==> src/rtl/config_chain_loader.sv <==
// Serializes bitstream words LSB-first onto the fabric configuration shift chain
// and stops after exactly CHAIN_LENGTH shifted bits.
module config_chain_loader #(
  parameter int WORD_WIDTH   = 8,
  parameter int CHAIN_LENGTH = 1024
) (
  input  logic                  clock,
  input  logic                  nreset,
  input  logic                  start,
  input  logic [WORD_WIDTH-1:0] data_in,
  input  logic                  data_valid,
  output logic                  data_ready,
  output logic                  config_out,
  output logic                  config_enable,
  output logic                  busy,
  output logic                  done
);

  localparam int CNT_W = $clog2(CHAIN_LENGTH + 1);
  localparam int BL_W  = $clog2(WORD_WIDTH + 1);
  localparam logic [CNT_W-1:0] LAST_BIT  = CNT_W'(CHAIN_LENGTH);
  localparam logic [BL_W-1:0]  FULL_WORD = BL_W'(WORD_WIDTH);

  typedef enum logic [1:0] {IDLE, LOAD, DONE} state_e;

  state_e                  state_q, state_d;
  logic [WORD_WIDTH-1:0]   word_q, word_d;
  logic [BL_W-1:0]         bits_left_q, bits_left_d;
  logic [CNT_W-1:0]        bit_count_q, bit_count_d;
  logic                    ready_q, ready_d;
  logic                    cfg_out_q, cfg_out_d;
  logic                    cfg_en_q, cfg_en_d;
  logic                    accept;

  // ready_q is only ever set while loading, so no state qualifier is needed here
  assign accept = ready_q & data_valid;

  always_comb begin
    state_d     = state_q;
    word_d      = word_q;
    bits_left_d = bits_left_q;
    bit_count_d = bit_count_q;
    cfg_out_d   = 1'b0;
    cfg_en_d    = 1'b0;
    unique case (state_q)
      IDLE, DONE: begin
        if (start) begin
          state_d     = LOAD;
          bits_left_d = '0;
          bit_count_d = '0;
        end
      end
      LOAD: begin
        if (bit_count_q == LAST_BIT) begin
          // unshifted bits of the final word are dropped here
          state_d     = DONE;
          bits_left_d = '0;
        end else if (accept) begin
          word_d      = data_in >> 1;
          bits_left_d = FULL_WORD;
          cfg_out_d   = data_in[0];
          cfg_en_d    = 1'b1;
          bit_count_d = bit_count_q + CNT_W'(1);
        end else if (bits_left_q != '0) begin
          // bits_left counts the bit on the output plus those still queued in word_q
          bits_left_d = bits_left_q - BL_W'(1);
          if (bits_left_q != BL_W'(1)) begin
            word_d      = word_q >> 1;
            cfg_out_d   = word_q[0];
            cfg_en_d    = 1'b1;
            bit_count_d = bit_count_q + CNT_W'(1);
          end
        end
      end
      default: state_d = IDLE;
    endcase
    ready_d = (state_d == LOAD) && (bits_left_d == '0);
  end

  always_ff @(posedge clock) begin
    if (!nreset) begin
      state_q     <= IDLE;
      word_q      <= '0;
      bits_left_q <= '0;
      bit_count_q <= '0;
      ready_q     <= 1'b0;
      cfg_out_q   <= 1'b0;
      cfg_en_q    <= 1'b0;
    end else begin
      state_q     <= state_d;
      word_q      <= word_d;
      bits_left_q <= bits_left_d;
      bit_count_q <= bit_count_d;
      ready_q     <= ready_d;
      cfg_out_q   <= cfg_out_d;
      cfg_en_q    <= cfg_en_d;
    end
  end

  assign data_ready    = ready_q;
  assign config_out    = cfg_out_q;
  assign config_enable = cfg_en_q;
  assign busy          = (state_q == LOAD);
  assign done          = (state_q == DONE);

endmodule

==> config.mk <==
export PLATFORM = ihp-sg13g2
export DESIGN_NAME = config_chain_loader
export DESIGN_NICKNAME = d
export VERILOG_FILES = /design/src/rtl/config_chain_loader.sv
export SDC_FILE = /design/constraint.sdc
export NUM_CORES = 1
export LEC_CHECK = 0
export ABC_AREA = 1
export BUFFER_PORTS_ARGS = -buffer_cell sg13g2_buf_2
export CORE_ASPECT_RATIO = 0.6
export CORE_MARGIN = 17
export CORE_UTILIZATION = 30
export CTS_CLUSTER_SIZE = 4
export DETAILED_ROUTE_END_ITERATION = 10
export MAX_ROUTING_LAYER = Metal4
export PLACE_DENSITY = 0.51
export SKIP_CTS_REPAIR_TIMING = 1
export SYNTH_ARGS = -nofsm -noshare
export SYNTH_HDL_FRONTEND = slang
export SYNTH_SLANG_ARGS = --single-unit
==> constraint.sdc <==
create_clock -name clock -period 0.9 [get_ports clock]
set_input_delay 0.18 -clock clock [delete_from_list [all_inputs] [get_ports clock]]
set_output_delay 0.18 -clock clock [all_outputs]
set_load 0.02 [all_outputs]
* After elaboration in Yosys (flattened, before gate mapping)
Index checks and enable logic that the tools add are counted.
** Word-level totals
- Bits of input ports :: 12
- Register bits :: 28
** Operators by class
- Bitwise operators :: 4
- Equal/unequal tests :: 9
- Reductions and logical operators :: 11
- Mux-type cells :: 23
- $add $sub $neg :: 2
** Operators with widths (number)
- $mux W11 :: 5
- $mux W8 :: 3
- $pmux W11 S2 :: 1
- $mux W4 :: 4
- $add A11 B1 Y11 const B :: 1
- $eq A11 B11 Y1 const B :: 1
- $pmux W4 S2 :: 1
- $mux W1 :: 6
- $ne A3 B1 Y1 const B :: 2
- $reduce_bool A2 Y1 :: 3
- $reduce_and A5 Y1 :: 1
- $eq A2 B1 Y1 const B :: 2
- $logic_not A4 Y1 :: 1
- $mux W2 :: 2
- $ne A2 B2 Y1 const B :: 2
- $ne A4 B1 Y1 const B :: 1
- $pmux W2 S2 :: 1
- $reduce_and A4 Y1 :: 1
- $reduce_bool A4 Y1 :: 1
- $sub A4 B1 Y4 const B :: 1
- $not A1 Y1 :: 3
- $reduce_or A3 Y1 :: 1
- $eq A2 B2 Y1 const B :: 1
- $logic_not A2 Y1 :: 1
- other kinds (3) :: 3

* Logic depth before layout (Yosys ltp)
Gate-level depths: netlist of run 1.
- Depth in word-level cells :: 7
- Mapped depth :: 12
- Mapped depth without buffers :: 12

* Worst setup path before layout of run 1
OpenSTA, ideal clock, no wires.
- Kind :: flip-flop to flip-flop
- Start :: register state_q[0]
- End :: register bit_count_q[9]
- Buffers on the path :: 0
- Data arrival time :: 0.884 ns
- Setup slack :: -0.102 ns
- Library setup time :: 0.118 ns
- Required time :: 0.782 ns
- Cell stages (with the launch flop) :: 11
- Clock period less this slack :: 1.002 ns
- Cell sequence :: dfrbpq_1 -> inv_2 -> nor2_2 -> nand2_2 -> nand2_2 -> nand2_2 -> nor2b_2 -> inv_1 -> nor2b_2 -> nor2_2 -> nor2_2
** RTL lines
- start, declared :: line 26 : state_e state_q, state_d;
- start signal, assigned :: line 90 : state_q <= state_d;
- $eq A2 B1 Y1 *
- named net busy :: line 15 : output logic busy,
- $ne A3 B1 Y1 (no source line), or another cell as far along
- $reduce_and A5 Y1 (no source line)
- end signal, assigned :: line 93 : bit_count_q <= bit_count_d;
- end, declared :: line 29 : logic [CNT_W-1:0] bit_count_q, bit_count_d;
Mark *: on every way through the listed nets, which the timed path passes. The rest lies on a longest branch.
A chain may end at the register's enable or synchronous reset.

* Final worst setup path of run 1
- Start :: register bit_count_q[1]
- End :: register ready_q, in the netlist data_ready
** Between the ends
- Cells in the longest elaborated chain, start to end :: 5
** Ends and longest elaborated chain
- $eq A11 B11 Y1 * :: line 54 : if (bit_count_q == LAST_BIT) begin
- $mux W2 or $mux W4 (tied branches) :: line 54
- $pmux W2 S2 or $pmux W4 S2 (tied branches) :: line 45 : unique case (state_q)
- $eq A2 B1 Y1 or $logic_not A4 Y1 (tied branches) :: line 77 : ready_d = (state_d == LOAD) && (bits_left_d == '0);
- $logic_and A1 B1 Y1 * :: line 77
- end signal, assigned :: line 94 : ready_q <= ready_d;
- end, declared :: line 30 : logic ready_q, ready_d;
Mark *: on every way between the ends. The rest lies on a longest branch, timed or not.

==> results of run 1 <==
==> worst max-delay path: cells and delay by family, from the launching register on <==
| kind | cells | cell delay, ns |
|---|---|---|
| compound gates | 1 | 0.13 |
| flops | 1 | 0.21 |
| simple gates | 8 | 0.63 |
==> area by class of cell <==
class                           count  area [um2]
Clock inverter                      1        5.44
Fill cell                         529        4430
Inverter                           21         145
Clock buffer                        7        87.1
Timing Repair Buffer               80         700
Tie cell                           27         196
Multi-Input combinational cell    124        1230
Sequential cell                    27        1330
==> path summary, 6_finish.rpt <==
| path | slack [ns] | from | endpoint |
|---|---|---|---|
| max | -0.18 | bit_count_q[1] | data_ready |
| min | 0.17 | data_in[7] | word_q[6] |
| max reg2reg | -0.18 | bit_count_q[1] | data_ready |
| min reg2reg | 0.31 | word_q[6] | word_q[6] |
==> stage by stage <==
stage | setup slack, ns | cell area [um2] | total power [uW]
6_report | -0.180 | 3700 | 2470
5_1_grt | -0.278 | 3700 | 2570
4_1_cts | -0.228 | 3430 | 2440
3_5_place_dp | -0.202 | 3340 | 1930
3_3_place_gp | -0.175 | 3340 | 1940
2_1_floorplan | -0.102 | 2820 | 1830
==> layout by cell type, fill, tap and decap left out, types with 5 or more instances in the layout <==
cell      Yosys  final
nor2_1       15     11
dfrbpq_2      0      6
buf_1         2     56
buf_2         0     21
buf_8         0      5
a21oi_1      23     19
tiehi         1     27
nor3_2        0      6
nor2_2        6     10
nor2b_1      11      9
o21ai_1      12     12
dfrbpq_1     27     21
nand2_1      25     16
inv_1        17     15
buf_4         1      5
nand2_2       6     15
nor2b_2       4      6
==> power by group through the flow <==
stage	Combinational (uW)	Sequential, uW	Clock [uW]
after floorplan	129	1700	0
after global placement	238	1700	0
after detailed placement	235	1700	0
after CTS	236	1670	527
after global routing	322	1680	574
final	292	1680	499
==> layer usage <==
layer / up-vias / wire [um] / track usage [%]
Metal1: 781 / - / -
Metal2: 594 / 2270 / 8.17
Metal3: 8 / 2700 / 8.63
Metal4: 0 / 34 / 0
Metal5: - / 0 / -
==> state kept, by name, summed over array words and instances (netlist names) <==
signal and flops:
word_q 7, data_ready 1, bit_count_q 11, config_out 1, state_q 2, config_enable 1, bits_left_q 4
==> kinds of logic (layout without fill, tap and decap cells) <==
logic type / after synthesis / after routing / synth area share [%]
other: 1 / 27 / 0.280
flip-flops: 27 / 27 / 51.0
AO/OA/AOI/OAI: 38 / 38 / 13.6
AND/OR/NAND/NOR: 85 / 85 / 28.7
XOR/XNOR: 1 / 1 / 0.560
buffers and inverters: 24 / 109 / 5.81
==> flow_summary.yaml, run 1 <==
outcome:
  status: "complete, but fails checks"
  violations: "setup timing"
drt:
  drc: 0
  wirelength_um: 5010
  vias: 1383
  ant_nets: 0
  viasPerCell: 4.82
  drt_iter0_markers: 32
  drt_pass1_iterations: 4
  wl_per_cell_um: 17.5
yosys:
  syn_area_per_cell_um2: 14.7
  yosys_register_bits: 27
  syn_inst: 176
  syn-cell-area_um2: 2590
  synth_top_area_share_pct: 51.0
  synth_top_cell_by_area: "dfrbpq_1"
  yosys_warnings: 1
  ys_top_cells_by_area: "dfrbpq_1 (51%), a21oi_1 (8.0%), nand2_1 (7.0%), nor2_1 (4.2%), o21ai_1 (4.2%)"
  synth_cell_types: 23
  synth-main-ff-cell: "dfrbpq_1"
  ys_seq_area_share_pct: 51.0
  synth_commonest_cells: "dfrbpq_1 (27), nand2_1 (25), a21oi_1 (23), inv_1 (17), nor2_1 (15)"
  yosysMostFrequentCell: "dfrbpq_1"
timing:
  rsz0062_at_grt: "yes"
  setup_viol: 26
  post-route-period-util_pct: 120
  slew_headroom_pct: 94.2
  skew_ns: 0.00555
  whs_ns: 0.172
  finalWorstSetupSlack_ns: -0.180
  hold_viol_final: 0
  drv_fanout: 0
  fmax_ghz: 0.926
  min_period_ns: 1.08
  setup_tns_ns: -3.35
  final-max-slew-violation-count: 0
  worst_pin_slew_ns: 0.146
clock_network:
  root_buffer: "buf_4"
  clk_latency_ns: 0.20
  cts.sinks: 27
  cts_buffer_depth: 2
  cts_buffers: 5
  ctsHtreeMaxLevel: 2
  clkTransAtPathRegs_ns: 0.05
  cts_tree: "done"
global_route:
  grt_overflow_total: 0
  grt_pass1_vias: 1461
  antenna_found_initial: 0
  grt_max_degree: 9
  grt_use_total_pct: 5.93
  grt_pass1_wl_um: 7750
floorplanning:
  die_y_um: 106
  nWellTaps: 0
  initial_core_util_pct: 31.9
  die_area_um2: 16300
  die_x_um: 154
  ioPinCount: 17
  rows: 18
  core_area_um2: 8130
placed_design:
  io_buffer_count: 16
  place_congestion: 0.581
  dp_hpwl_um: 3880
  dp.cells: 270
power_and_ir_drop:
  sw_frac_of_total_pct: 17.8
  peakVddDrop_mv: 9.45
  static-leakage-power_uw: 0.288
  p_per_area_nw_per_um2: 667
  pwr-share-clk_pct: 20.2
  internal-power_uw: 2030
  p_seq_share_pct: 67.9
  switchingPower_uw: 440
  combPwrFrac_pct: 11.8
setup_path:
  setup.worst_path.class: "reg -> reg"
  critPathCaptureType: "register"
  crit_path_frequent_cell: "nand2_2"
  arrival_ns: 1.16
  start_kind: "register"
  cp_cell_sequence: "nor2_2 > nand2_2 > nor2_2 > nand2_2 > nand2_2 > nor2b_2 > o21ai_1 > nand3b_1 > nor2_1"
  cpPeakStageDelay_ns: 0.21
  path_max_fanout: 4
  cp_data_required_time_ns: 0.98
  slowest_stage: "dfrbpq_2"
  r2r_cells: 9
layout:
  areaGrowthSynthToFinish_pct: 42.7
  utilization_pct: 45.5
  fin_cells: 287
  drive_gt1_share_pct: 29.6
  nets: 298
  num_antenna_cells: 0
hold_path:
  hp-class: "in -> reg"
  min_path_cells: 3
flow_run:
  drv_cap: 0
(Power assumes the default switching activity.)
==> inputs of run 2 (changes only) <==
--- a/config.mk
+++ b/config.mk
@@ -5,7 +5,6 @@
 export SDC_FILE = /design/constraint.sdc
 export NUM_CORES = 1
 export LEC_CHECK = 0
-export ABC_AREA = 1
 export BUFFER_PORTS_ARGS = -buffer_cell sg13g2_buf_2
 export CORE_ASPECT_RATIO = 0.6
 export CORE_MARGIN = 17
@@ -13,7 +12,7 @@
 export CTS_CLUSTER_SIZE = 4
 export DETAILED_ROUTE_END_ITERATION = 10
 export MAX_ROUTING_LAYER = Metal4
-export PLACE_DENSITY = 0.51
+export PLACE_DENSITY = 0.47
 export SKIP_CTS_REPAIR_TIMING = 1
 export SYNTH_ARGS = -nofsm -noshare
 export SYNTH_HDL_FRONTEND = slang
==> run 2 against run 1 <==
The run still ends with setup timing unresolved. Register-to-register slack worse by 0.03 ns. First-iteration DRC count fell by 28%. Critical path type unchanged. Global-route usage increased by 0.22 points. Largest cell class unchanged. Largest power group unchanged. Power down 3.6%. Sequential power hardly changed.
==> flow_summary.yaml, run 2 <==
drt:
  viasPerCell: 5.33
  ant_nets: 0
  wirelength_um: 5120
  drt_pass1_iterations: 4
  vias: 1401
  wl_per_cell_um: 19.5
  drc: 0
  drt_iter0_markers: 23
floorplanning:
  die_y_um: 107
  die_x_um: 156
  ioPinCount: 17
  nWellTaps: 0
  die_area_um2: 16800
  rows: 18
  core_area_um2: 8300
  initial_core_util_pct: 32.5
yosys:
  synth_cell_types: 29
  synth_top_area_share_pct: 49.1
  yosys_register_bits: 27
  yosysMostFrequentCell: "dfrbpq_1"
  ys_top_cells_by_area: "dfrbpq_1 (49%), a21oi_1 (6.4%), mux2_1 (4.0%), o21ai_1 (4.0%), or3_1 (3.8%)"
  synth_compound_area_share_pct: 14.1
  muxShareOfSynthArea_pct: 4.04
  syn_inst: 164
  ys_seq_area_share_pct: 49.1
  synth_comb_area_leader: "simple AND/OR/NAND/NOR gates"
  synth-main-ff-cell: "dfrbpq_1"
  syn-cell-area_um2: 2690
  synth_commonest_cells: "dfrbpq_1 (27), a21oi_1 (19), nor2_1 (13), o21ai_1 (12)"
  yosys_warnings: 1
  syn_area_per_cell_um2: 16.4
  synth_top_cell_by_area: "dfrbpq_1"
  synth-simple-area-share_pct: 28.3
  synth-xor-area-share_pct: 0
setup_path:
  arrival_ns: 1.17
  r2r_cells: 6
  setup.worst_path.class: "reg -> reg"
  cp_data_required_time_ns: 0.96
  critPathCaptureType: "register"
  reg2reg_to: "data_ready"
  start_kind: "register"
  path_max_fanout: 5
  startpoint: "bit_count_q[4]"
  r2r_start: "bit_count_q[4]"
  rrSetupSlack_ns: -0.21
power_and_ir_drop:
  peakVddDrop_mv: 8.77
  p_per_area_nw_per_um2: 657
  static-leakage-power_uw: 0.302
placed_design:
  dp_hpwl_um: 4170
  dp.cells: 255
  io_buffer_count: 16
  pre_cts_ws_ns: -0.226
  place_congestion: 0.617
layout:
  reg_top3: "bit_count_q: 11 flops, word_q: 7 flops, bits_left_q: 4 flops"
  areaGrowthSynthToFinish_pct: 34.5
  num_antenna_cells: 0
  seqCellArea_um2: 1330
  multi_input_area_um2: 1290
  nets: 274
  final_cell_mix: "buf_1 (50), tiehi (27), dfrbpq_1 (23)"
  largest_reg_flops: 11
  layout_commonest_cell: "buf_1"
  drive_gt1_share_pct: 18.3
  fin_cells: 263
  fill_cells: 541
  regMostFlops: "bit_count_q"
global_route:
  grt_max_degree: 9
  grt_overflow_total: 0
  busiest_layer: "Metal2"
  grt_use_total_pct: 6.15
  gr-usage-metal3_pct: 7.80
  grt_pass1_wl_um: 8510
  use_metal4_pct: 0.0284
  grt_pass1_vias: 1506
  antenna_found_initial: 0
  use_metal2_pct: 10.0
clock_network:
  ctsHtreeMaxLevel: 2
  cts.sinks: 27
  root_buffer: "buf_4"
  cts_buffers: 5
  cts_tree: "done"
  clkTransAtPathRegs_ns: 0.05
  cts_buffer_depth: 2
  clk_latency_ns: 0.20
hold_path:
  hp-start: "data_in[7]"
  hp-class: "in -> reg"
  min_to: "word_q[6]"
  min_path_cells: 3
timing:
  whs_ns: 0.169
  slew_headroom_pct: 93.5
  finalWorstSetupSlack_ns: -0.215
  drv_fanout: 0
  final-max-slew-violation-count: 0
  worst_pin_slew_ns: 0.162
  fmax_ghz: 0.897
  skew_ns: 0.00629
  setup_viol: 27
  min_period_ns: 1.11
  post-route-period-util_pct: 124
  hold_viol_final: 0
  rsz0062_at_grt: "yes"
outcome:
  violations: "setup timing"
  status: "complete, but fails checks"
flow_run:
  drv_cap: 0
==> run 2: cell types whose count changed after synthesis, moves of 4 or more <==
| cell | before | now |
|---|---|---|
| inv_2 | 4 | 0 |
| and2_1 | 2 | 7 |
| nand4_1 | 1 | 6 |
| nand2_1 | 25 | 10 |
| a21oi_1 | 23 | 19 |
| nand2_2 | 6 | 1 |
| nor2_2 | 6 | 0 |
| nor2b_1 | 11 | 2 |
| inv_1 | 17 | 7 |
| mux2_1 | 0 | 6 |
| nor2b_2 | 4 | 0 |
| or3_1 | 0 | 8 |
==> run 2: worst max-delay path, cell delays in order (launching register included) <==
cell	delay [ns]
dfrbpq_2	0.19
nor4_2	0.16
nand4_1	0.13
buf_1	0.15
a22oi_1	0.09
nand2b_1	0.10
nor4_2	0.15
==> run 2: worst max-delay path by stage <==
stage | endpoint | slack, ns | depth (start not counted)
floorplan | bit_count_q[9] | -0.14 | 7
global placement | bit_count_q[10] | -0.20 | 6
detailed placement | bit_count_q[2] | -0.23 | 7
CTS | bit_count_q[2] | -0.24 | 7
global route | bit_count_q[2] | -0.35 | 7
finish | data_ready | -0.21 | 6
==> run 2: metal layers <==
layer   part of all wire [%]  vias up  wire, um
Metal5                     0        -         0
Metal2                    50      594      2540
Metal3                    49       26      2500
Metal4                   1.4        0        74
Metal1                     -      781         -
==> run 2: report_power, final <==
part	internal, uW	total, uW	switching, uW
Sequential	1640	1650	7.60
Clock	234	502	268
Combinational	107	226	119
Total	1990	2380	394
==> run 2: final cells by class <==
| cell class | count | area share [%] |
|---|---|---|
| Multi-Input combinational cell | 122 | 35.7 |
| Tie cell | 27 | 5.41 |
| Clock buffer | 7 | 2.40 |
| Clock inverter | 1 | 0.150 |
| Sequential cell | 27 | 36.7 |
| Timing Repair Buffer | 72 | 18.2 |
| Inverter | 7 | 1.40 |
==> run 2: kinds of logic after synthesis <==
| logic type | after synthesis |
|---|---|
| AOI/OAI and AO/OA | 39 |
| buffers and inverters | 14 |
| DFF | 27 |
| muxes | 6 |
| other | 1 |
| and+or+nand+nor | 77 |
==> run 2: per-stage QoR <==
stage          total power (uW)  instance area [um2]  utilization [%]  TNS [ns]
6_report                   2380                 3620             43.7     -3.98
5_1_grt                    2470                 3620             43.7     -7.17
4_1_cts                    2380                 3530             42.5     -4.79
3_5_place_dp               1870                 3440             41.4     -4.20
3_3_place_gp               1870                 3440             41.4     -3.62
2_1_floorplan              1800                 2930                -     -1.73
==> inputs of run 3 (changes only) <==
--- a/config.mk
+++ b/config.mk
@@ -6,13 +6,13 @@
 export NUM_CORES = 1
 export LEC_CHECK = 0
 export BUFFER_PORTS_ARGS = -buffer_cell sg13g2_buf_2
-export CORE_ASPECT_RATIO = 0.6
 export CORE_MARGIN = 17
 export CORE_UTILIZATION = 30
 export CTS_CLUSTER_SIZE = 4
 export DETAILED_ROUTE_END_ITERATION = 10
 export MAX_ROUTING_LAYER = Metal4
-export PLACE_DENSITY = 0.47
+export PLACE_DENSITY = 0.46
+export RECOVER_POWER = 100
 export SKIP_CTS_REPAIR_TIMING = 1
 export SYNTH_ARGS = -nofsm -noshare
 export SYNTH_HDL_FRONTEND = slang
==> constraint.sdc (replaced) <==
create_clock -name clock -period 1.3 [get_ports clock]
set_input_delay 0.26 -clock clock [delete_from_list [all_inputs] [get_ports clock]]
set_output_delay 0.26 -clock clock [all_outputs]
set_load 0.02 [all_outputs]
==> run 3 against run 2 <==
The flow now finishes without violations. Sequential power is 31% lower. Critical path depth unchanged. Via count is 8.8% lower. Final cell count down 15%. Power down 33%. Routed wire length is 6.6% lower. Die area is 1.3% lower. Setup slack better by 0.34 ns. Clock power fell by 34%. Sequential cell count is the same. Non-clock buffer count is 38 lower. Largest cell class unchanged. Highest routed layer unchanged.
==> flow_summary.yaml, run 3 (synthesis results as in run 2) <==
outcome:
  status: "completed"
timing:
  whs_ns: 0.245
  slew_headroom_pct: 92.5
  post-route-period-util_pct: 90.1
  final-max-slew-violation-count: 0
  hold_viol_final: 0
  skew_ns: 0.00384
  rsz0062_at_grt: "no"
  drv_fanout: 0
  fmax_ghz: 0.854
  worst_pin_slew_ns: 0.189
  setup_tns_ns: 0
  min_period_ns: 1.17
  setup_viol: 0
layout:
  reg_top3: "bit_count_q: 11 flops, word_q: 7 flops, bits_left_q: 4 flops"
  areaGrowthSynthToFinish_pct: 17.4
  drive_gt1_share_pct: 12.1
  final_cell_mix: "dfrbpq_1 (27), tiehi (27), a21oi_1 (19)"
  fin_cells: 223
  fill_cells: 572
  nets: 236
  largest_reg_flops: 11
  regMostFlops: "bit_count_q"
  num_antenna_cells: 0
drt:
  drt_iter0_markers: 43
  wl_per_cell_um: 21.4
  vias: 1278
  drt_pass1_iterations: 4
  wirelength_um: 4780
  wl_metal3_um: 2070
  wl_metal2_um: 2650
  viasPerCell: 5.73
  ant_nets: 0
  wl_metal4_um: 57
  drc: 0
global_route:
  grt_max_degree: 9
  grt_use_total_pct: 5.85
  grt_pass1_vias: 1322
  grt_overflow_total: 0
  antenna_found_initial: 0
  grt_pass1_wl_um: 7800
floorplanning:
  ioPinCount: 17
  core_area_um2: 8530
  die_area_um2: 16600
  initial_core_util_pct: 31.6
  rows: 24
  nWellTaps: 0
  die_y_um: 129
  die_x_um: 129
power_and_ir_drop:
  internal-power_uw: 1330
  p_seq_share_pct: 72.0
  switchingPower_uw: 260
  combPwrFrac_pct: 7.2
  pwr-share-clk_pct: 20.8
  sw_frac_of_total_pct: 16.4
  peakVddDrop_mv: 4.31
  static-leakage-power_uw: 0.340
  p_per_area_nw_per_um2: 502
placed_design:
  dp.cells: 213
  place_congestion: 0.557
  dp_hpwl_um: 3710
  io_buffer_count: 16
setup_path:
  start_kind: "register"
  cp_top_family: "simple AND/OR/NAND/NOR gates"
  critPathCaptureType: "register"
  path_max_fanout: 5
  cp_cell_sequence: "nor4_2 > nand4_1 > buf_2 > a22oi_1 > nand3_1 > nor4_1"
  slowest_stage: "dfrbpq_1"
  cp_data_required_time_ns: 1.36
  cpPeakStageDelay_ns: 0.22
  arrival_ns: 1.23
  setup.worst_path.class: "reg -> reg"
  cp.buffers_inverters: 1
hold_path:
  hp-class: "in -> reg"
clock_network:
  cts.sinks: 27
  clk_latency_ns: 0.20
  cts_tree: "done"
  clkTransAtPathRegs_ns: 0.05
  cts_buffer_depth: 2
  ctsHtreeMaxLevel: 2
  cts_buffers: 5
  root_buffer: "buf_4"
flow_run:
  drv_cap: 0
## run 3: cell count changes in the layout (fill, tap and decap cells not counted), moves of 2 or more
cell      previous run  this run
buf_8                5         0
buf_1               50        18
dfrbpq_1            23        27
nor4_1               2         4
nor3_1               8        10
buf_4                9         7
nor2_2               2         0
nor2_1              11        13
nor4_2               3         1
dfrbpq_2             4         0
nor3_2               3         1
## run 3: per-stage QoR
stage / setup WS [ns] / power [uW] / utilization, % / instance area, um2
2_1_floorplan: 0.166 / 1240 / - / 2880
3_3_place_gp: 0.110 / 1270 / 35.9 / 3070
3_5_place_dp: 0.101 / 1270 / 35.9 / 3070
4_1_cts: 0.0817 / 1600 / 36.9 / 3150
5_1_grt: 0.00250 / 1650 / 37.1 / 3160
6_report: 0.129 / 1590 / 37.1 / 3160
## run 3: path summary, 6_finish.rpt
path,start,end,slack [ns],cells past startpoint
worst max-delay path,bit_count_q[1],data_ready,0.13,6
worst min-delay path,data_in[7],word_q[6],0.25,3
worst max register to register,bit_count_q[1],data_ready,0.13,6
worst min register to register,word_q[4],word_q[4],0.30,2
## run 3: layout make-up
| class | instances | area, um2 | share of cell area [%] |
|---|---|---|---|
| Tie cell | 27 | 196 | 6.20 |
| Clock buffer | 5 | 72.6 | 2.29 |
| Sequential cell | 27 | 1320 | 41.8 |
| Multi-Input combinational cell | 122 | 1240 | 39.2 |
| Inverter | 7 | 38.1 | 1.20 |
| Clock inverter | 1 | 5.44 | 0.172 |
| Timing Repair Buffer | 34 | 287 | 9.06 |
## run 3: worst min-delay path, stage by stage
cell     delay, ns
buf_2         0.06
a22oi_1       0.06
nor2_1        0.04
## run 3: power groups by stage
| stage | clock [uW] | combinational (uW) | sequential [uW] |
|---|---|---|---|
| after global placement | 0 | 112 | 1160 |
| after detailed placement | 0 | 112 | 1160 |
| after floorplan | 0 | 74.5 | 1160 |
| after global routing | 377 | 130 | 1140 |
| after CTS | 346 | 112 | 1140 |
| final | 330 | 115 | 1140 |
## run 3: metal layers
metal   vias to the layer above  global-route usage, %  share of wire [%]
Metal5                        -                      -                  0
Metal2                      559                   10.3                 55
Metal1                      704                      -                  -
Metal3                       15                   6.91                 43
Metal4                        0                 0.0287                1.2
